### src/rtl/mdu_pkg.sv
// Shared types and constants for the iterative RV32M multiply/divide unit.
package mdu_pkg;

    typedef enum logic [2:0] {
        OP_MUL    = 3'b000,
        OP_MULH   = 3'b001,
        OP_MULHSU = 3'b010,
        OP_MULHU  = 3'b011,
        OP_DIV    = 3'b100,
        OP_DIVU   = 3'b101,
        OP_REM    = 3'b110,
        OP_REMU   = 3'b111
    } mdu_op_t;

    typedef enum logic [1:0] {
        IDLE,
        CHECK,
        ITER,
        FIX
    } mdu_state_t;

    localparam int          MDU_ITERATIONS = 32;
    localparam logic [31:0] DIV0_QUOTIENT  = 32'hFFFFFFFF;

    function automatic logic is_div(input mdu_op_t op);
        return op[2];
    endfunction

    // rs1 is signed for MUL/MULH/MULHSU/DIV/REM; rs2 is unsigned for MULHSU.
    function automatic logic rs1_signed(input mdu_op_t op);
        return (op == OP_MUL) || (op == OP_MULH) || (op == OP_MULHSU) ||
               (op == OP_DIV) || (op == OP_REM);
    endfunction

    function automatic logic rs2_signed(input mdu_op_t op);
        return (op == OP_MUL) || (op == OP_MULH) ||
               (op == OP_DIV) || (op == OP_REM);
    endfunction

endpackage

### src/rtl/mdu_div_core.sv
// Restoring divider step register: one quotient bit per step on unsigned magnitudes.
module mdu_div_core #(
    parameter int XLEN = 32
) (
    input  logic            clk,
    input  logic            rst_n,
    input  logic            load,
    input  logic            step,
    input  logic [XLEN-1:0] dividend,
    input  logic [XLEN-1:0] divisor,
    output logic [XLEN-1:0] quotient,
    output logic [XLEN-1:0] remainder
);

    logic [XLEN-1:0] dq_q;
    logic [XLEN-1:0] rem_q;
    logic [XLEN-1:0] dvs_q;
    logic [XLEN:0]   rem_sh;
    logic [XLEN:0]   trial;

    // Remainder stays below the divisor, so bit XLEN of the trial is the borrow.
    assign rem_sh = {rem_q, dq_q[XLEN-1]};
    assign trial  = rem_sh - {1'b0, dvs_q};

    always_ff @(posedge clk or negedge rst_n) begin
        if (!rst_n) begin
            dq_q  <= '0;
            rem_q <= '0;
            dvs_q <= '0;
        end else if (load) begin
            dq_q  <= dividend;
            rem_q <= '0;
            dvs_q <= divisor;
        end else if (step) begin
            dq_q  <= {dq_q[XLEN-2:0], ~trial[XLEN]};
            rem_q <= trial[XLEN] ? rem_sh[XLEN-1:0] : trial[XLEN-1:0];
        end
    end

    assign quotient  = dq_q;
    assign remainder = rem_q;

endmodule

### src/rtl/mdu_iterative.sv
// Multi-cycle RV32M multiply/divide responder with start-pulse / ready handshake.
module mdu_iterative
    import mdu_pkg::*;
#(
    parameter int FAST_MUL = 0,
    parameter int XLEN     = 32
) (
    input  logic            clk,
    input  logic            rst_n,
    input  logic            valid_i,
    input  logic [2:0]      MDU_op_i,
    input  logic [XLEN-1:0] MDU_RS1_i,
    input  logic [XLEN-1:0] MDU_RS2_i,
    output logic            ready_o,
    output logic [XLEN-1:0] MDU_RD_o
);

    localparam logic [XLEN-1:0] INT_MIN = {1'b1, {(XLEN-1){1'b0}}};

    mdu_state_t        state;
    mdu_op_t           op_q;
    logic [XLEN-1:0]   rs1_q;
    logic [XLEN-1:0]   rs2_q;
    logic [XLEN-1:0]   mcand_q;
    logic [XLEN-1:0]   rd_q;
    logic              neg1_q;
    logic              neg2_q;
    logic [2*XLEN-1:0] acc_q;
    logic [4:0]        cnt_q;

    mdu_op_t           op_in;
    logic              neg1_in;
    logic              neg2_in;
    logic [XLEN-1:0]   mag1_in;
    logic [XLEN-1:0]   mag2_in;

    logic              div_by_zero;
    logic              div_overflow;
    logic [XLEN:0]     mul_sum;
    logic [2*XLEN-1:0] acc_step;
    logic [XLEN-1:0]   quo_mag;
    logic [XLEN-1:0]   rem_mag;
    logic [XLEN-1:0]   fix_result;

    function automatic logic [XLEN-1:0] cond_neg(input logic neg, input logic [XLEN-1:0] x);
        return neg ? (~x + 1'b1) : x;
    endfunction

    function automatic logic [2*XLEN-1:0] cond_neg_wide(input logic neg, input logic [2*XLEN-1:0] x);
        return neg ? (~x + 1'b1) : x;
    endfunction

    function automatic logic [2*XLEN-1:0] full_product(input logic [XLEN-1:0] a, input logic [XLEN-1:0] b);
        return {{XLEN{1'b0}}, a} * {{XLEN{1'b0}}, b};
    endfunction

    assign ready_o  = (state == IDLE) && !valid_i;
    assign MDU_RD_o = rd_q;

    // Operand capture: sign flags and magnitudes from the forwarded values.
    always_comb begin
        op_in   = mdu_op_t'(MDU_op_i);
        neg1_in = rs1_signed(op_in) && MDU_RS1_i[XLEN-1];
        neg2_in = rs2_signed(op_in) && MDU_RS2_i[XLEN-1];
        mag1_in = cond_neg(neg1_in, MDU_RS1_i);
        mag2_in = cond_neg(neg2_in, MDU_RS2_i);
    end

    assign div_by_zero  = is_div(op_q) && (rs2_q == '0);
    assign div_overflow = ((op_q == OP_DIV) || (op_q == OP_REM)) &&
                          (rs1_q == INT_MIN) && (rs2_q == '1);

    // Shift-add step: the low half of acc_q starts as the multiplier and drains out.
    assign mul_sum  = {1'b0, acc_q[2*XLEN-1:XLEN]} + (acc_q[0] ? {1'b0, mcand_q} : '0);
    assign acc_step = {mul_sum, acc_q[XLEN-1:1]};

    mdu_div_core #(
        .XLEN(XLEN)
    ) u_div_core (
        .clk      (clk),
        .rst_n    (rst_n),
        .load     ((state == IDLE) && valid_i),
        .step     ((state == ITER) && is_div(op_q)),
        .dividend (mag1_in),
        .divisor  (mag2_in),
        .quotient (quo_mag),
        .remainder(rem_mag)
    );

    always_comb begin
        logic [2*XLEN-1:0] prod;
        prod       = cond_neg_wide(neg1_q ^ neg2_q, acc_q);
        fix_result = cond_neg(neg1_q, rem_mag);
        case (op_q)
            OP_MUL:                      fix_result = prod[XLEN-1:0];
            OP_MULH, OP_MULHSU, OP_MULHU: fix_result = prod[2*XLEN-1:XLEN];
            OP_DIV, OP_DIVU:             fix_result = cond_neg(neg1_q ^ neg2_q, quo_mag);
            default:                     fix_result = cond_neg(neg1_q, rem_mag);
        endcase
    end

    always_ff @(posedge clk or negedge rst_n) begin
        if (!rst_n) begin
            state   <= IDLE;
            op_q    <= OP_MUL;
            rs1_q   <= '0;
            rs2_q   <= '0;
            mcand_q <= '0;
            rd_q    <= '0;
            neg1_q  <= 1'b0;
            neg2_q  <= 1'b0;
            acc_q   <= '0;
            cnt_q   <= '0;
        end else begin
            case (state)
                IDLE: begin
                    if (valid_i) begin
                        op_q    <= op_in;
                        rs1_q   <= MDU_RS1_i;
                        rs2_q   <= MDU_RS2_i;
                        neg1_q  <= neg1_in;
                        neg2_q  <= neg2_in;
                        mcand_q <= mag1_in;
                        acc_q   <= {{XLEN{1'b0}}, mag2_in};
                        state   <= CHECK;
                    end
                end
                CHECK: begin
                    if (div_by_zero) begin
                        rd_q  <= op_q[1] ? rs1_q : DIV0_QUOTIENT;
                        state <= IDLE;
                    end else if (div_overflow) begin
                        rd_q  <= op_q[1] ? '0 : INT_MIN;
                        state <= IDLE;
                    end else if ((FAST_MUL != 0) && !is_div(op_q)) begin
                        acc_q <= full_product(mcand_q, acc_q[XLEN-1:0]);
                        state <= FIX;
                    end else begin
                        cnt_q <= 5'(MDU_ITERATIONS - 1);
                        state <= ITER;
                    end
                end
                ITER: begin
                    if (!is_div(op_q)) begin
                        acc_q <= acc_step;
                    end
                    if (cnt_q == '0) begin
                        state <= FIX;
                    end else begin
                        cnt_q <= cnt_q - 1'b1;
                    end
                end
                FIX: begin
                    rd_q  <= fix_result;
                    state <= IDLE;
                end
                default: state <= IDLE;
            endcase
        end
    end

endmodule
### config.mk
export PLATFORM = ihp-sg13g2
export DESIGN_NAME = mdu_iterative
export DESIGN_NICKNAME = d
export VERILOG_FILES = /design/src/rtl/mdu_pkg.sv /design/src/rtl/mdu_div_core.sv /design/src/rtl/mdu_iterative.sv
export SDC_FILE = /design/constraint.sdc
export NUM_CORES = 1
export LEC_CHECK = 0
export BUFFER_PORTS_ARGS = -buffer_cell sg13g2_buf_2
export CORE_MARGIN = 24
export CORE_UTILIZATION = 45
export CTS_CLUSTER_DIAMETER = 60
export DETAILED_ROUTE_END_ITERATION = 7
export GPL_TIMING_DRIVEN = 0
export SETUP_SLACK_MARGIN = 0.1
export SLEW_MARGIN = 20
export SYNTH_ARGS = -nofsm -noshare
export SYNTH_HDL_FRONTEND = slang
export SYNTH_SLANG_ARGS = --single-unit
### constraint.sdc
create_clock -name clk -period 5.9 [get_ports clk]
set_input_delay 0 -clock clk [delete_from_list [all_inputs] [get_ports clk]]
set_output_delay 0 -clock clk [all_outputs]
set_load 0.1 [all_outputs]
### ihp-sg13g2_excerpts/config.mk
# Excerpt of ihp-sg13g2/config.mk
# The design's config.mk overrides what is set with ?=.
export DONT_USE_CELLS += \
sg13g2_lgcp_1 \
sg13g2_sighold \
sg13g2_slgcp_1 \
sg13g2_dfrbp_2
export CORE_MARGIN ?= 17.5
export PLACE_DENSITY ?= 0.65
export MIN_ROUTING_LAYER    ?= Metal2
export MAX_ROUTING_LAYER    ?= Metal5
### ihp-sg13g2_excerpts/tech.lef
# Excerpt of ihp-sg13g2/lef/sg13g2_tech.lef
LAYER Metal2
  TYPE ROUTING ;
  DIRECTION VERTICAL ;
  PITCH 0.48 ;
  WIDTH 0.20 ;
END Metal2
LAYER Metal3
  TYPE ROUTING ;
  DIRECTION HORIZONTAL ;
  PITCH 0.42 ;
  WIDTH 0.20 ;
END Metal3
LAYER Metal4
  TYPE ROUTING ;
  DIRECTION VERTICAL ;
  PITCH 0.48 ;
  WIDTH 0.20 ;
END Metal4
LAYER Metal5
  TYPE ROUTING ;
  DIRECTION HORIZONTAL ;
  PITCH 0.42 ;
  WIDTH 0.20 ;
END Metal5
# Excerpt of ihp-sg13g2/lef/sg13g2_stdcell.lef
SITE CoreSite
  CLASS CORE ;
  SIZE 0.48 BY 3.78 ;
END CoreSite
### ihp-sg13g2_excerpts/setRC.tcl
# Excerpt of ihp-sg13g2/setRC.tcl
# kohm/um and pF/um, for estimates until the routed wires are extracted.
set_layer_rc -layer Metal2 -resistance 2.53519E-03 -capacitance 1.69121E-04
set_layer_rc -layer Metal3 -resistance 1.54329E-03 -capacitance 1.82832E-04
set_layer_rc -layer Metal4 -resistance 6.31424E-04 -capacitance 1.66454E-04
set_layer_rc -layer Metal5 -resistance 6.84051E-04 -capacitance 8.57431E-05
set_wire_rc -signal -resistance 2.07259E-03 -capacitance 1.73072E-04
set_wire_rc -clock -resistance 2.48603E-03 -capacitance 1.44812E-04
### ihp-sg13g2_excerpts/cells.lib
/* Excerpt of the cell library that the flow read, with its values unchanged. It holds, for a
   selection of cell families, the type with the most total area after synthesis of the first run.
   Some cells of the worst setup path after layout of the first run are included. Some of that
   path's arcs have their delay table, with only the index points near the path's slews and loads.
   Of an arc's conditions, only those that set its delay on the path are kept. The other tables are
   samples, cut to their first index points. Everything else is left out. */
/* ihp-sg13g2/lib/sg13g2_stdcell_typ_1p20V_25C.lib */
library (sg13g2_stdcell_typ_1p20V_25C) {
  delay_model : table_lookup;
  capacitive_load_unit (1,pf);
  leakage_power_unit : "1pW";
  time_unit : "1ns";
  voltage_unit : "1V";
  input_threshold_pct_fall : 50;
  input_threshold_pct_rise : 50;
  nom_temperature : 25;
  nom_voltage : 1.2;
  output_threshold_pct_fall : 50;
  output_threshold_pct_rise : 50;
  slew_lower_threshold_pct_fall : 20;
  slew_lower_threshold_pct_rise : 20;
  slew_upper_threshold_pct_fall : 80;
  slew_upper_threshold_pct_rise : 80;
  operating_conditions (sg13g2_stdcell_typ_1p20V_25C) {
    process : 1;
    temperature : 25;
    voltage : 1.2;
  }
  power_lut_template (POWER_7x7ds1) {
    variable_1 : input_transition_time;
    variable_2 : total_output_net_capacitance;
  }
  lu_table_template (TIMING_DELAY_7x7ds1) {
    variable_1 : input_net_transition;
    variable_2 : total_output_net_capacitance;
  }
  power_lut_template (passive_POWER_7x1ds1) {
    variable_1 : input_transition_time;
  }
  cell (sg13g2_a221oi_1) {
    area : 14.5152;
    pin (Y) {
      direction : "output";
      function : "!((A1*A2)+(B1*B2)+C1)";
      max_capacitance : 0.3;
      timing () {
        related_pin : "A1";
        timing_sense : negative_unate;
        timing_type : combinational;
        when : "(A2 * !B1 * !B2 * !C1)";
        cell_fall (TIMING_DELAY_7x7ds1) {
          index_1 ("0.0966, 0.174, 0.3294");
          index_2 ("0.001, 0.0234");
          values ( \
            "0.0874307, 0.193523", \
            "0.111719, 0.232021", \
            "0.147314, 0.294523" \
          );
        }
      }
    }
    pin (A1) {
      direction : "input";
      capacitance : 0.00296655;
      rise_capacitance : 0.00294125;
      fall_capacitance : 0.00299185;
    }
    pin (A2) {
      direction : "input";
      capacitance : 0.00300247;
      rise_capacitance : 0.00305076;
      fall_capacitance : 0.00295419;
    }
    pin (B1) {
      direction : "input";
      capacitance : 0.00292453;
      rise_capacitance : 0.00291621;
      fall_capacitance : 0.00293285;
    }
    pin (B2) {
      direction : "input";
      capacitance : 0.00302059;
      rise_capacitance : 0.00308525;
      fall_capacitance : 0.00295594;
    }
    pin (C1) {
      direction : "input";
      capacitance : 0.0028559;
      rise_capacitance : 0.00293337;
      fall_capacitance : 0.00277843;
    }
  }
  cell (sg13g2_buf_1) {
    area : 7.2576;
    cell_leakage_power : 110.317;
    pin (X) {
      direction : "output";
      function : "A";
      max_capacitance : 0.3;
      timing () {
        related_pin : "A";
        timing_sense : positive_unate;
        timing_type : combinational;
        cell_rise (TIMING_DELAY_7x7ds1) {
          index_1 ("0.0186, 0.0966, 0.174, 0.3294, 0.6408, 1.263");
          index_2 ("0.001, 0.0234, 0.039, 0.0648, 0.108");
          values ( \
            "0.0497009, 0.115315, 0.158891, 0.230819, 0.350969", \
            "0.0829743, 0.149228, 0.192875, 0.26469, 0.385024", \
            "0.103788, 0.170779, 0.214343, 0.286279, 0.406452", \
            "0.132908, 0.202704, 0.246186, 0.317797, 0.437829", \
            "0.172056, 0.249008, 0.292117, 0.363637, 0.483223", \
            "0.224761, 0.315172, 0.358203, 0.429152, 0.5489" \
          );
        }
      }
    }
    pin (A) {
      direction : "input";
      capacitance : 0.00226339;
      rise_capacitance : 0.00229273;
      fall_capacitance : 0.00223405;
    }
  }
  cell (sg13g2_buf_8) {
    area : 23.5872;
    pin (X) {
      direction : "output";
      function : "A";
      max_capacitance : 2.4;
      timing () {
        related_pin : "A";
        timing_sense : positive_unate;
        timing_type : combinational;
        cell_rise (TIMING_DELAY_7x7ds1) {
          index_1 ("0.0186, 0.0966");
          index_2 ("0.001, 0.1872");
          values ( \
            "0.0558704, 0.128711", \
            "0.0936785, 0.167695" \
          );
        }
      }
    }
    pin (A) {
      direction : "input";
      capacitance : 0.00856578;
      rise_capacitance : 0.00870885;
      fall_capacitance : 0.00842272;
    }
  }
  cell (sg13g2_dfrbpq_1) {
    area : 48.9888;
    cell_leakage_power : 510.516;
    pin (Q) {
      direction : "output";
      function : "IQ";
      max_capacitance : 0.3;
      timing () {
        related_pin : "CLK";
        timing_sense : non_unate;
        timing_type : rising_edge;
        cell_rise (TIMING_DELAY_7x7ds1) {
          index_1 ("0.0186, 0.0966");
          index_2 ("0.001, 0.0234");
          values ( \
            "0.156312, 0.221556", \
            "0.193883, 0.259702" \
          );
        }
      }
    }
    pin (CLK) {
      direction : "input";
      capacitance : 0.00276968;
      rise_capacitance : 0.00296935;
      fall_capacitance : 0.00253673;
      internal_power () {
        rise_power (passive_POWER_7x1ds1) {
          index_1 ("0.0186, 0.0966");
          values ( \
            "0.0110468, 0.0106605" \
          );
        }
      }
    }
    pin (D) {
      direction : "input";
      capacitance : 0.00141962;
      rise_capacitance : 0.00140953;
      fall_capacitance : 0.00142972;
    }
    pin (RESET_B) {
      direction : "input";
      capacitance : 0.00508666;
      rise_capacitance : 0.00509659;
      fall_capacitance : 0.00507838;
    }
    ff (IQ,IQN) {
      clear : "RESET_B'";
      clocked_on : "CLK";
      next_state : "D";
    }
  }
  cell (sg13g2_o21ai_1) {
    area : 9.072;
    cell_leakage_power : 126.64;
    pin (Y) {
      direction : "output";
      function : "!((A1+A2)*B1)";
      max_capacitance : 0.3;
      timing () {
        related_pin : "A1";
        timing_sense : negative_unate;
        timing_type : combinational;
        cell_rise (TIMING_DELAY_7x7ds1) {
          index_1 ("0.174, 0.3294");
          index_2 ("0.001, 0.0234");
          values ( \
            "0.113884, 0.283765", \
            "0.14018, 0.334521" \
          );
        }
      }
      internal_power () {
        related_pin : "B1";
        rise_power (POWER_7x7ds1) {
          index_1 ("0.0186, 0.0966");
          index_2 ("0.001, 0.0234");
          values ( \
            "0.00172614, 0.00224959", \
            "0.00156982, 0.00200902" \
          );
        }
      }
    }
    pin (A1) {
      direction : "input";
      capacitance : 0.00337155;
      rise_capacitance : 0.00346418;
      fall_capacitance : 0.00327892;
    }
    pin (A2) {
      direction : "input";
      capacitance : 0.0033406;
      rise_capacitance : 0.00352754;
      fall_capacitance : 0.00315366;
    }
    pin (B1) {
      direction : "input";
      capacitance : 0.00320963;
      rise_capacitance : 0.00329962;
      fall_capacitance : 0.00311964;
    }
  }
  cell (sg13g2_xnor2_1) {
    area : 14.5152;
    cell_leakage_power : 194.767;
    pin (Y) {
      direction : "output";
      function : "!(A^B)";
      max_capacitance : 0.3;
    }
    pin (A) {
      direction : "input";
      capacitance : 0.00562179;
      rise_capacitance : 0.00565498;
      fall_capacitance : 0.0055886;
    }
    pin (B) {
      direction : "input";
      capacitance : 0.00508831;
      rise_capacitance : 0.00510961;
      fall_capacitance : 0.00506701;
    }
  }
}
After elaboration in Yosys (flattened, before gate mapping):

Index checks and enable logic that the tools add are counted.

* add/sub/neg operators: 8
* equality and inequality tests: 22
* muxes and demuxes: 29
* bitwise operators: 7
* reduce and logical (&&, ||, !) cells: 32

Operators with widths (number)
* 32-bit 2-to-1 mux: 14
* 64-bit 2-to-1 mux: 3
* 32-bit by 1-bit adder with 32-bit output (second input constant): 4
* 32-bit NOT: 4
* 64-bit one-hot mux with 2 select lines: 1
* 32-bit one-hot mux with 3 select lines: 1
* 64-bit by 1-bit adder with 64-bit output (second input constant): 1
* 32-bit equality test (second input constant): 2
* 64-bit NOT: 1
* 32-bit one-hot mux with 2 select lines: 1
* 32-bit by 32-bit adder with 33-bit output: 1
* 33-bit by 32-bit subtractor with 33-bit output: 1
* 32-bit logical NOT: 1
* 3-bit equality test (second input constant): 5
* 5-bit 2-to-1 mux: 3
* 2-bit inequality test (second input constant): 5
* 5-bit one-hot mux with 2 select lines: 1
* 3-bit by 2-bit equality test with 1-bit output (second input constant): 3
* 1-bit logical AND: 8
* 2-bit 2-to-1 mux: 4
* 2-bit one-hot mux with 4 select lines: 1
* 2-bit nonzero test: 4
* 1-bit logical OR: 7
* 3-bit by 1-bit equality test with 1-bit output (second input constant): 2
* 16 further kinds: 20

* register bits after elaboration: 300
* input bits: 70
* logic and storage cells: 111

Logic depth before layout (Yosys ltp):

Gate-level depths: netlist of the first run.

* depth in word-level cells: 8
* depth in mapped cells: 23
* depth with buffers taken out: 15

Cells and area by module:

From an unflattened synthesis of the first run, not the netlist that was laid out.

* cell total of the unflattened synthesis: 2932
* area, all modules: 40775.3 um2

By module, submodules not included
* mdu_iterative: times used 1, cells an instance 2076, area each 28822.5 um2
* mdu_div_core: times used 1, cells an instance 856, area each 11952.8 um2

Worst setup path after synthesis of the first run:

Ideal clock, no wire load.

* path kind: reg2reg
* from: register acc_q[0]
* to: register rd_q[31] (netlist: MDU_RD_o[31])
* library setup time: 0.122 ns
* arrival time: 2.716 ns
* path slack: 3.063 ns
* stages on the path, launching flop included: 24
* path buffers: 8
* cells stage by stage: dfrbpq_1 -> buf_8 -> nor4_2 -> nand4_1 -> buf_2 -> or4_1 -> buf_4 -> or4_1 -> buf_2 -> nor2_2 -> nand3_1 -> buf_4 -> or3_1 -> or2_1 -> buf_4 -> or4_1 -> buf_4 -> nor4_2 -> buf_4 -> nand3_1 -> o21ai_1 -> xnor2_1 -> a221oi_1 -> nor2_2

* word-level cells in the longest chain between the ends: 5

Ends and longest elaborated chain
* start, declared: line mdu_iterative.sv:28 `logic [2*XLEN-1:0] acc_q;`
* start signal, assigned: line mdu_iterative.sv:124 `acc_q <= {{XLEN{1'b0}}, mag2_in};`
* start signal, assigned: line mdu_iterative.sv:136 `acc_q <= full_product(mcand_q, acc_q[XLEN-1:0]);`
* start signal, assigned: line mdu_iterative.sv:145 `acc_q <= acc_step;`
* 64-bit NOT: line mdu_iterative.sv:50 `return neg ? (~x + 1'b1) : x;`
* 64-bit by 1-bit adder with 64-bit output: line mdu_iterative.sv:50
* 64-bit 2-to-1 mux: line mdu_iterative.sv:50
* 32-bit one-hot mux with 3 select lines: line mdu_iterative.sv:94 `case (op_q)`
* 32-bit one-hot mux with 2 select lines: line mdu_iterative.sv:115 `case (state)`
* end signal, assigned: line mdu_iterative.sv:130 `rd_q <= op_q[1] ? rs1_q : DIV0_QUOTIENT;`
* end signal, assigned: line mdu_iterative.sv:133 `rd_q <= op_q[1] ? '0 : INT_MIN;`
* end signal, assigned: line mdu_iterative.sv:154 `rd_q <= fix_result;`
* end, declared: line mdu_iterative.sv:25 `logic [XLEN-1:0] rd_q;`

Every way passes these cells.
A chain may end at the register's enable or synchronous reset.

Worst setup path after layout of the first run:

* from: register acc_q[0]
* to: register rd_q[0] (netlist: MDU_RD_o[0])

* word-level cells in the longest chain between the ends: 5

Ends and longest elaborated chain (line)
* 64-bit NOT: mdu_iterative.sv:50
* 64-bit by 1-bit adder with 64-bit output: mdu_iterative.sv:50
* 64-bit 2-to-1 mux (*): mdu_iterative.sv:50
* 32-bit one-hot mux with 3 select lines (*): mdu_iterative.sv:94
* 32-bit one-hot mux with 2 select lines (*): mdu_iterative.sv:115

Every way passes the cells marked *; elsewhere a longest branch is shown, timed or not.

Use of the excerpt's cells after synthesis of the first run:

Cells by type
* dfrbpq_1: number 298, area of all instances 14598.7 um2
* o21ai_1: number 347, area of all instances 3148.0 um2
* xnor2_1: number 206, area of all instances 2990.1 um2
* buf_1: number 322, area of all instances 2336.9 um2
* a221oi_1: number 76, area of all instances 1103.2 um2
* buf_8: number 2, area of all instances 47.2 um2
* types not in the excerpt (29): number 1587, area of all instances 14591.2 um2
* total: number 2838, area of all instances 38815.3 um2

Cell delays on the worst setup path of the routed design of the first run:

With extracted wires. A load is pins plus wire; the timer also models wire resistance, so a delay can differ from the table's value at that load.

* path kind: reg2reg
* launch clock arrival: 0.2814 ns

Arc by arc
* dfrbpq_1: pins CLK -> Q, edge in and out rise -> rise, wire delay to the input 0.0000 ns, slew at the input 0.0239 ns, fanout 1, load 0.0102 pF, cell delay 0.1857 ns
* buf_8: pins A -> X, edge in and out rise -> rise, wire delay to the input 0.0001 ns, slew at the input 0.0509 ns, fanout 6, load 0.0592 pF, cell delay 0.0932 ns
* buf_1: pins A -> X, edge in and out rise -> rise, wire delay to the input 0.0036 ns, slew at the input 0.0428 ns, fanout 3, load 0.0144 pF, cell delay 0.0994 ns
* buf_1: pins A -> X, edge in and out rise -> rise, wire delay to the input 0.0000 ns, slew at the input 0.0670 ns, fanout 8, load 0.0483 pF, cell delay 0.2055 ns
* buf_1: pins A -> X, edge in and out rise -> rise, wire delay to the input 0.0008 ns, slew at the input 0.2013 ns, fanout 3, load 0.0125 pF, cell delay 0.1434 ns
* buf_1: pins A -> X, edge in and out rise -> rise, wire delay to the input 0.0000 ns, slew at the input 0.0629 ns, fanout 8, load 0.0531 pF, cell delay 0.2164 ns
* buf_1: pins A -> X, edge in and out rise -> rise, wire delay to the input 0.0019 ns, slew at the input 0.2208 ns, fanout 3, load 0.0189 pF, cell delay 0.1666 ns
* buf_1: pins A -> X, edge in and out rise -> rise, wire delay to the input 0.0001 ns, slew at the input 0.0871 ns, fanout 8, load 0.0416 pF, cell delay 0.1957 ns
* buf_1: pins A -> X, edge in and out rise -> rise, wire delay to the input 0.0007 ns, slew at the input 0.1747 ns, fanout 3, load 0.0213 pF, cell delay 0.1644 ns
* buf_1: pins A -> X, edge in and out rise -> rise, wire delay to the input 0.0002 ns, slew at the input 0.0954 ns, fanout 8, load 0.0376 pF, cell delay 0.1878 ns
* buf_1: pins A -> X, edge in and out rise -> rise, wire delay to the input 0.0010 ns, slew at the input 0.1588 ns, fanout 3, load 0.0461 pF, cell delay 0.2288 ns
* buf_1: pins A -> X, edge in and out rise -> rise, wire delay to the input 0.0002 ns, slew at the input 0.1929 ns, fanout 8, load 0.0597 pF, cell delay 0.2754 ns
* buf_1: pins A -> X, edge in and out rise -> rise, wire delay to the input 0.0012 ns, slew at the input 0.2475 ns, fanout 3, load 0.0180 pF, cell delay 0.1691 ns
* buf_1: pins A -> X, edge in and out rise -> rise, wire delay to the input 0.0004 ns, slew at the input 0.0842 ns, fanout 8, load 0.0887 pF, cell delay 0.3246 ns
* buf_1: pins A -> X, edge in and out rise -> rise, wire delay to the input 0.0020 ns, slew at the input 0.3637 ns, fanout 3, load 0.0510 pF, cell delay 0.2830 ns
* buf_1: pins A -> X, edge in and out rise -> rise, wire delay to the input 0.0002 ns, slew at the input 0.2134 ns, fanout 8, load 0.0780 pF, cell delay 0.3283 ns
* buf_1: pins A -> X, edge in and out rise -> rise, wire delay to the input 0.0058 ns, slew at the input 0.3210 ns, fanout 3, load 0.0562 pF, cell delay 0.2900 ns
* buf_1: pins A -> X, edge in and out rise -> rise, wire delay to the input 0.0016 ns, slew at the input 0.2331 ns, fanout 8, load 0.0780 pF, cell delay 0.3330 ns
* a221oi_1: pins A1 -> Y, edge in and out rise -> fall, wire delay to the input 0.0014 ns, slew at the input 0.3211 ns, fanout 1, load 0.0215 pF, cell delay 0.2789 ns
* o21ai_1: pins A1 -> Y, edge in and out fall -> rise, wire delay to the input 0.0005 ns, slew at the input 0.2148 ns, fanout 1, load 0.0040 pF, cell delay 0.1444 ns

* arrival time: 4.6167 ns
* data required time: 6.0496 ns
* path slack: 1.4329 ns

==> summary.txt, run 1 <==
Status: finished, final reports clean
CP Class: reg -> reg
Root Buffer: buf_16
Grt ovf: 0
Synth Warn #: 1
Maximum root-to-sink buffer count: 3
RePlAce Congestion: 0.586
Tot GR Track Use: 12.8%
CTS tree: built
Iteration-0 DRC Markers: 2323
Post-Route WL: 117000 um
# rows: 77
Top cells by area, synth: dfrbpq_1 38%, o21ai_1 8.1%, xnor2_1 7.7%, buf_1 6.0%, a21oi_1 5.6%
Via density: 6.94
Total power: 13.3 mW
Worst Skew: 0.00726 ns
Final std cells w/o fill: 3273
Antenna diodes: 0
Reg2Reg Setup Slack: 1.43 ns
Top-count cell post-synth: o21ai_1
DRC Markers: 0
Yosys cell types: 35
Crit-path cells: buf_8 > buf_1 > buf_1 > buf_1 > buf_1 > buf_1 > buf_1 > buf_1 > buf_1 > buf_1 > buf_1 > buf_1 > buf_1 > buf_1 > buf_1 > buf_1 > buf_1 > a221oi_1 > o21ai_1
Sequential share of power: 32.5%
Sequential area share after synthesis: 37.6%
Syn Nets: 2908
Final Hold Fails: 0
Buf+Inv Stages, Crit Path: 17
Slowest-stage cell, CP: buf_1
WP data arrival: 4.62 ns
Most frequent CP cell: buf_1
RR Endpoint: MDU_RD_o[0]
Net Sw Power: 5.45 mW
Ys flop type: dfrbpq_1
Maximum VDD drop: 5130 uV
Fillcell total: 4848
Detailed Place HPWL: 95300 um
Hold Crit Depth: 4
RR Startpoint: acc_q[0]
Vias in the first global route: 21300
WHS Endpoint: op_q[2]
Number of synthesized register bits: 298
Power Dens Cells: 295 mW/mm2
Post-route ant nets: 0
Max-Cap Viols: 0
Syn Inst Count: 2838
WL/cell: 35.8 um
Pins Over Slew Limit: 0
Well Taps: 0
Leakage: 2790 nW
IO buf count: 81
Synth top cells by count: 347 x o21ai_1, 322 x buf_1, 298 x dfrbpq_1, 280 x nand2_1, 269 x nor2_1
Die Area: 0.117 mm2
Hold Crit Class: in -> reg
Startpoint Class: register
Final setup vio count: 0
I/O pin cnt: 103
RSZ-0062 raised after global routing: false
Clk pwr share: 17.2%
Final setup margin: 1.43 ns
Req. time, crit path: 6.05 ns
Endpoint type of the worst setup path: register
Hold_buf cts: 68
H-Tree Depth: 3
Post-CTS Setup Bufs: 0
Avg Cell Area, Syn: 13.7 um2
Post-place instance area: 0.0410 mm2
Synth top area share: 37.6%
Rel. slew slack: 83.0%
R2R cell count: 19
Sw Share: 40.9%
Sink Count: 298
Die Y: 342 um
Largest area contributor in the netlist: dfrbpq_1
Crit-path max cell delay: 0.33 ns
Setup TNS: 0 ns
Clock-pin transition on the worst setup and hold timing paths: 0.03 ns
Clock insertion delay at the later pin of the skew report: 0.29 ns
First drt pass iteration count: 5
Num CTS Buffers: 55
Hold path start: MDU_op_i[2]
P_int: 7.88 mW
P&R area growth vs syn: 16.2%
Vias: 22700
Max Freq: 224 MHz
Fin crit period: 4.47 ns
Pins over their fanout limit: 0
Core area: 0.0854 mm2
Post_cts resized: 0
CP delay by family, top: buffers and inverters
Slew of the pin with the lowest slew margin: 0.427 ns
Placed Instances: 3124
Initial antenna violation count: 0
Die X: 342 um
Final period util: 75.7%
Share of cells above drive strength 1: 6.72%
Initial Util: 45.5%
Dpl ws: 1.48 ns
Combinational Power Share: 50.3%
Final non-filler cell area: 0.0451 mm2
First-pass GRT wire length: 169000 um
Cell area after synthesis: 0.0388 mm2
Max FO, Critical Path: 8
Fin nets: 3319
Largest net degree at the start of global routing: 9
## routing by layer
metal	wire, um	share of wire [%]	vias to the layer above	track usage (%)
Metal1	-	-	10600	-
Metal2	52000	44	10700	30.1
Metal3	52700	45	1342	20.7
Metal4	11500	9.8	60	1.38
Metal5	930	0.79	-	0.202
## stage by stage
step                util [%]  hold slack (ns)
floorplan                  -           0.0956
global placement        46.3            0.189
detailed placement      48.1            0.191
CTS                     52.8            0.248
global route            52.8            0.242
finish                  52.8            0.281
## worst register-to-register path, stage delays in order (launching register included)
cell and delay (ns):
dfrbpq_1 0.19, buf_8 0.09, buf_1 0.10, buf_1 0.21, buf_1 0.14, buf_1 0.22
buf_1 0.17, buf_1 0.20, buf_1 0.17, buf_1 0.19, buf_1 0.23, buf_1 0.28
buf_1 0.17, buf_1 0.32, buf_1 0.28, buf_1 0.33, buf_1 0.30, buf_1 0.33
a221oi_1 0.28, o21ai_1 0.14
## worst max-delay path by stage
stage	startpoint	to	slack (ns)	cells past startpoint
2_1_floorplan	acc_q[0]	MDU_RD_o[31]	3.06	23
3_3_place_gp	rst_n	u_div_core.remainder[14]	1.79	1
3_5_place_dp	acc_q[0]	MDU_RD_o[0]	1.48	19
4_1_cts	acc_q[0]	MDU_RD_o[0]	1.46	19
5_1_grt	acc_q[0]	MDU_RD_o[0]	1.19	19
6_report	acc_q[0]	MDU_RD_o[0]	1.43	19
## sequential cells by signal, indices dropped and copies added (netlist names)
signal / count
op_q: 3
cnt_q: 5
acc_q: 64
u_div_core.remainder: 32
neg1_q: 1
MDU_RD_o: 32
neg2_q: 1
u_div_core.dvs_q: 32
rs1_q: 32
mcand_q: 31
u_div_core.quotient: 32
state: 2
rs2_q: 31
## power groups by stage
stage	logic (mW)	registers (mW)	clock network (mW)
detailed placement	6.46	4.35	0
CTS	6.54	4.33	2.28
global route	7.21	4.38	2.37
global placement	6.05	4.37	0
finish	6.70	4.34	2.29
floorplan	4.18	4.51	0
## kinds of logic (layout without fill, tap and decap cells)
family,Yosys count,after routing,synth area share [%]
and+or+nand+nor,963,963,21.1
AOI/OAI and AO/OA,742,742,18.9
buffers and inverters,491,926,9.05
DFF,298,298,37.6
xor gates and xnor gates,293,293,11.0
muxes,51,51,2.38
## layout make-up
cell class | count | area, um2 | area share, %
Multi-Input combinational cell | 2049 | 20700 | 45.9
Clock buffer | 65 | 2840 | 6.29
Buffer | 368 | 2840 | 6.30
Sequential cell | 298 | 14600 | 32.4
Inverter | 123 | 670 | 1.48
Timing Repair Buffer | 354 | 3330 | 7.39
Clock inverter | 16 | 120 | 0.265
## cells in the final DEF (no fill, tap or decap), drive strengths merged
cell	n
a21o	24
a21oi	242
a221oi	76
a22oi	53
and2	54
and3	9
and4	2
buf	719
dfrbpq	298
dlygate4sd3	68
inv	139
mux2	51
nand2	280
nand2b	67
nand3	37
nand3b	11
nand4	27
nor2	273
nor2b	39
nor3	71
nor4	45
o21ai	347
or2	28
or3	6
or4	14
xnor2	206
xor2	87
(Power assumes the default switching activity.)
==> inputs of run 2 (changes only) <==
- ABC_AREA: not set -> 1
- clock period: 5.9 -> 4.47 ns (I/O delays scaled with it)
==> summary.txt, run 2 <==
CP delay by family, top: simple AND/OR/NAND/NOR gates (was buffers and inverters)
Core area: 0.0777 mm2 (was 0.0854 mm2)
Pins over their fanout limit: 0 (unchanged)
Final setup vio count: 0 (unchanged)
Well Taps: 0 (unchanged)
Cell area after synthesis: 0.0358 mm2 (was 0.0388 mm2)
Die X: 330 um (was 342 um)
Rel. slew slack: 76.6% (was 83.0%)
Syn Nets: 2855 (was 2908)
Buf+Inv Stages, Crit Path: 7 (was 17)
Max-Cap Viols: 0 (unchanged)
Maximum root-to-sink buffer count: 3 (unchanged)
Power Dens Cells: 361 mW/mm2 (was 295 mW/mm2)
Vias in the first global route: 20800 (was 21300)
Total power: 15.3 mW (was 13.3 mW)
Avg Cell Area, Syn: 12.8 um2 (was 13.7 um2)
Max FO, Critical Path: 4 (was 8)
Grt ovf: 0 (unchanged)
Most frequent CP cell: nor2_2 (was buf_1)
Max Freq: 228 MHz (was 224 MHz)
Vias: 22100 (was 22700)
Endpoint type of the worst setup path: register (unchanged)
Initial Util: 46.0% (was 45.5%)
Slowest-stage cell, CP: nand4_1 (was buf_1)
Clock-pin transition on the worst setup and hold timing paths: 0.02 ns (was 0.03 ns)
Synth Warn #: 1 (unchanged)
Commonest cells after routing, fill and taps aside: 439 x o21ai_1, 402 x nand2_1, 392 x buf_1 (was 527 x buf_1, 347 x o21ai_1, 298 x dfrbpq_1)
Sink Count: 298 (unchanged)
DRC Markers: 0 (unchanged)
Clock insertion delay at the later pin of the skew report: 0.28 ns (was 0.29 ns)
Die Y: 330 um (was 342 um)
First-pass GRT wire length: 159000 um (was 169000 um)
Post-route ant nets: 0 (unchanged)
First drt pass iteration count: 5 (unchanged)
WP data arrival: 4.53 ns (was 4.62 ns)
WHS: 0.287 ns (was 0.281 ns)
Iteration-0 DRC Markers: 1844 (was 2323)
Most flops, register: acc_q (unchanged)
RSZ-0062 raised after global routing: true (was false)
WL/cell: 33.8 um (was 35.8 um)
Via density: 6.77 (was 6.94)
I/O pin cnt: 103 (unchanged)
Num CTS Buffers: 55 (unchanged)
Hold Crit Class: reg -> reg (was in -> reg)
CP Class: reg -> reg (unchanged)
Req. time, crit path: 4.61 ns (was 6.05 ns)
Yosys cell types: 33 (was 35)
Fin crit period: 4.39 ns (was 4.47 ns)
Status: finished, final reports clean (unchanged)
Max reg flops: 64 (unchanged)
Synth top cells by count: 439 x o21ai_1, 415 x nand2_1, 331 x inv_1, 298 x dfrbpq_1, 268 x a21oi_1 (was 347 x o21ai_1, 322 x buf_1, 298 x dfrbpq_1, 280 x nand2_1, 269 x nor2_1)
Top-count cell post-synth: o21ai_1 (unchanged)
Fin nets: 3300 (was 3319)
Startpoint Class: register (unchanged)
Share of cells above drive strength 1: 8.16% (was 6.72%)
Initial antenna violation count: 0 (unchanged)
Tot GR Track Use: 13.0% (was 12.8%)
Sequential area share after synthesis: 40.8% (was 37.6%)
P&R area growth vs syn: 18.6% (was 16.2%)
Post-Route WL: 110000 um (was 117000 um)
Synth top area share: 40.8% (was 37.6%)
Syn Inst Count: 2785 (was 2838)
CTS tree: built (unchanged)
Largest net degree at the start of global routing: 9 (unchanged)
Worst path depth: 37 (was 19)
Final period util: 98.3% (was 75.7%)
Die Area: 0.109 mm2 (was 0.117 mm2)
Largest area contributor in the netlist: dfrbpq_1 (unchanged)
Pins Over Slew Limit: 0 (unchanged)
Setup TNS: 0 ns (unchanged)
Root Buffer: buf_16 (unchanged)
Crit-path max cell delay: 0.19 ns (was 0.33 ns)
# rows: 73 (was 77)
H-Tree Depth: 3 (unchanged)
Maximum VDD drop: 11300 uV (was 5130 uV)
Commonest non-fill, non-tap cell in the layout: o21ai_1 (was buf_1)
Number of synthesized register bits: 298 (unchanged)
Final Hold Fails: 0 (unchanged)
R2R cell count: 37 (was 19)
RePlAce Congestion: 0.527 (was 0.586)
Detailed Place HPWL: 89200 um (was 95300 um)
Worst Skew: 0.00884 ns (was 0.00726 ns)
Top cells by area, synth: dfrbpq_1 41%, o21ai_1 11%, nand2_1 8.4%, a21oi_1 6.8%, inv_1 5.0% (was dfrbpq_1 38%, o21ai_1 8.1%, xnor2_1 7.7%, buf_1 6.0%, a21oi_1 5.6%)
Antenna diodes: 0 (unchanged)
Leakage: 2440 nW (was 2790 nW)
Ys flop type: dfrbpq_1 (unchanged)
Slew of the pin with the lowest slew margin: 0.588 ns (was 0.427 ns)
Hold Crit Depth: 2 (was 4)
IO buf count: 97 (was 81)
[run 2: through the flow]
stage	setup slack [ns]	std cells	instance area, um2	util, %
floorplan	0.977	2785	35800	-
global placement	0.0904	2882	36700	47.1
detailed placement	-0.0402	3059	37900	48.8
CTS	0.104	3218	42000	54.0
global route	-0.101	3260	42400	54.6
finish	0.0781	3260	42400	54.6
[run 2: report_power, final]
part	internal, mW	switching [mW]	total (mW)
logic	2.01	4.60	6.61
clock network	1.99	0.986	2.98
registers	5.27	0.462	5.73
[run 2: repair_timing]
action                                 in CTS  in global routing
endpoints found under the hold margin      75                  0
gates resized for setup                     0                 32
pin swaps                                   4                 31
hold buffers                               67                  0
setup endpoints to repair                  12                 40
setup buffers                               5                 42
[run 2: logic make-up (layout without fill, tap and decap cells)]
kind of cell              after synthesis  after routing  synth area share, %
and+or+nand+nor                      1074           1074                 25.2
DFF                                   298            298                 40.8
muxes                                  17             17                0.862
buffers and inverters                 527           1002                 9.26
xor gates and xnor gates               93             93                 3.77
AOI/OAI and AO/OA                     776            776                 20.1
[run 2: layout make-up]
type                            count  area, um2
Inverter                          337       1860
Clock inverter                     24        176
Buffer                            190       1460
Sequential cell                   298      14600
Clock buffer                       63       2750
Multi-Input combinational cell   1960      18000
Fill cell                        4458      35300
Timing Repair Buffer              388       3620
[run 2: path summary, 6_finish.rpt]
path | from | endpoint | slack [ns]
worst max-delay path | acc_q[0] | MDU_RD_o[24] | 0.08
worst min-delay path | MDU_RD_o[9] | MDU_RD_o[9] | 0.29
worst max register to register | acc_q[0] | MDU_RD_o[24] | 0.08
worst min register to register | MDU_RD_o[9] | MDU_RD_o[9] | 0.29
max in group asynchronous | rst_n | rs1_q[30] | 2.96
min in group asynchronous | rst_n | u_div_core.dvs_q[4] | 0.40
[run 2: routing by layer]
layer   GRT usage [%]  wire length, um
Metal5         0.0947              635
Metal4          0.980             8760
Metal3           22.4            52400
Metal2           29.1            48300
[run 2: worst reg2reg max path, delay by kind of cell, from the launching register on]
kind	cells	stage delay, ns
flip-flops	1	0.18
AO/OA/AOI/OAI	4	0.39
buffers and inverters	7	0.55
AND/OR/NAND/NOR	26	3.13
==> inputs of run 3 (changes only) <==
- MAX_ROUTING_LAYER: not set -> Metal4
==> summary.txt, run 3 (synthesis results as in run 2) <==
Status: finished, final reports clean (unchanged)
Setup TNS: 0 ns (unchanged)
Post-Route WL: 110000 um (about the same)
Antenna diodes: 0 (unchanged)
Crit-path max cell delay: 0.19 ns (about the same)
First drt pass iteration count: 7 (was 5)
Clock insertion delay at the later pin of the skew report: 0.28 ns (about the same)
Max FO, Critical Path: 4 (unchanged)
H-Tree Depth: 3 (unchanged)
First-pass GRT wire length: 160000 um (was 159000 um)
Final std cells w/o fill: 3260 (unchanged)
WP data arrival: 4.57 ns (was 4.53 ns)
Detailed Place HPWL: 89200 um (unchanged)
Final Hold Fails: 0 (unchanged)
CP Class: reg -> reg (unchanged)
# rows: 73 (unchanged)
I/O pin cnt: 103 (unchanged)
Num CTS Buffers: 55 (unchanged)
Maximum root-to-sink buffer count: 3 (unchanged)
Startpoint Class: register (unchanged)
Final setup margin: 0.0459 ns (was 0.0781 ns)
Share of cells above drive strength 1: 8.25% (was 8.16%)
Iteration-0 DRC Markers: 1767 (was 1844)
DRC Markers: 0 (unchanged)
Die Area: 0.109 mm2 (unchanged)
Rel. slew slack: 76.5% (was 76.6%)
Hold Crit Class: reg -> reg (unchanged)
Most flops, register: acc_q (unchanged)
Fin crit period: 4.42 ns (was 4.39 ns)
Slew of the pin with the lowest slew margin: 0.589 ns (was 0.588 ns)
Via density: 6.73 (was 6.77)
Dpl ws: -0.0402 ns (unchanged)
Worst Skew: 0.00823 ns (was 0.00884 ns)
Max-Cap Viols: 0 (unchanged)
Fin nets: 3300 (unchanged)
Req. time, crit path: 4.61 ns (about the same)
Commonest non-fill, non-tap cell in the layout: o21ai_1 (unchanged)
Clock-pin transition on the worst setup and hold timing paths: 0.02 ns (about the same)
Initial antenna violation count: 0 (unchanged)
Maximum VDD drop: 11200 uV (was 11300 uV)
Post-place instance area: 0.0379 mm2 (unchanged)
Die X: 330 um (unchanged)
WL/cell: 33.8 um (about the same)
Leakage: 2440 nW (about the same)
Pins Over Slew Limit: 0 (unchanged)
Final setup vio count: 0 (unchanged)
RSZ-0062 raised after global routing: true (unchanged)
Grt ovf: 0 (unchanged)
Final non-filler cell area: 0.0424 mm2 (about the same)
Placed Instances: 3059 (unchanged)
Vias: 21900 (was 22100)
Total power: 15.3 mW (about the same)
IO buf count: 97 (unchanged)
Slowest-stage cell, CP: nand4_1 (unchanged)
P&R area growth vs syn: 18.6% (about the same)
Max Freq: 226 MHz (was 228 MHz)
Post-route ant nets: 0 (unchanged)
Largest net degree at the start of global routing: 9 (unchanged)
Final period util: 99.0% (was 98.3%)
Core area: 0.0777 mm2 (unchanged)
Most frequent CP cell: nor2_2 (unchanged)
RePlAce Congestion: 0.654 (was 0.527)
Max reg flops: 64 (unchanged)
Die Y: 330 um (unchanged)
WHS: 0.288 ns (was 0.287 ns)
Root Buffer: buf_16 (unchanged)
Tot GR Track Use: 17.9% (was 13.0%)
Sink Count: 298 (unchanged)
Power Dens Cells: 361 mW/mm2 (about the same)
Pins over their fanout limit: 0 (unchanged)
Vias in the first global route: 20900 (was 20800)
Commonest cells after routing, fill and taps aside: 439 x o21ai_1, 401 x nand2_1, 391 x buf_1 (was 439 x o21ai_1, 402 x nand2_1, 392 x buf_1)
Initial Util: 46.0% (unchanged)
Final core utilization: 54.6% (about the same)
Endpoint type of the worst setup path: register (unchanged)
CTS tree: built (unchanged)
Well Taps: 0 (unchanged)
-- run 3: cell count changes in the layout (fill, tap and decap cells not counted) --
cell	previous run	this run
a21oi_1	262	261
a21oi_2	7	8
buf_1	392	391
buf_2	112	113
nand2_1	402	401
nand2_2	26	27
-- run 3: per-layer routing --
layer / global-route usage [%] / wire length (um) / vias up
Metal5: - / 0 / -
Metal3: 22.4 / 52900 / 1106
Metal2: 29.4 / 48800 / 10400
Metal1: - / - / 10400
Metal4: 0.686 / 8410 / 0
-- run 3: layout make-up --
type | instances | area (um2)
Buffer | 190 | 1460
Clock buffer | 63 | 2750
Clock inverter | 24 | 176
Fill cell | 4459 | 35300
Inverter | 337 | 1860
Multi-Input combinational cell | 1960 | 18000
Sequential cell | 298 | 14600
Timing Repair Buffer | 388 | 3620
-- run 3: what timing repair did --
action / in CTS / in global routing
pin swaps: 4 / 31
gates resized for setup: 0 / 34
hold buffers: 67 / 0
setup endpoints to repair: 12 / 38
setup buffers: 5 / 42
endpoints found under the hold margin: 75 / 0
-- run 3: worst paths after layout --
kind	depth (start not counted)	end	startpoint	slack, ns
hold reg to reg	2	MDU_RD_o[9]	MDU_RD_o[9]	0.29
max in group asynchronous	8	rs1_q[30]	rst_n	2.95
hold / removal	2	MDU_RD_o[9]	MDU_RD_o[9]	0.29
setup / recovery	37	MDU_RD_o[24]	acc_q[0]	0.05
setup reg to reg	37	MDU_RD_o[24]	acc_q[0]	0.05
min in group asynchronous	3	u_div_core.dvs_q[5]	rst_n	0.39
-- run 3: critical path, delay by kind of cell (launching register included) --
kind	cells	cell delay, ns
AO/OA/AOI/OAI	4	0.36
buffers and inverters	7	0.54
flip-flops	1	0.18
AND/OR/NAND/NOR	26	3.18
-- run 3: power breakdown --
part,internal [mW],total (mW),switching (mW)
Clock,1.99,2.98,0.980
Combinational,2.01,6.61,4.60
Sequential,5.27,5.73,0.461
Total,9.27,15.3,6.04
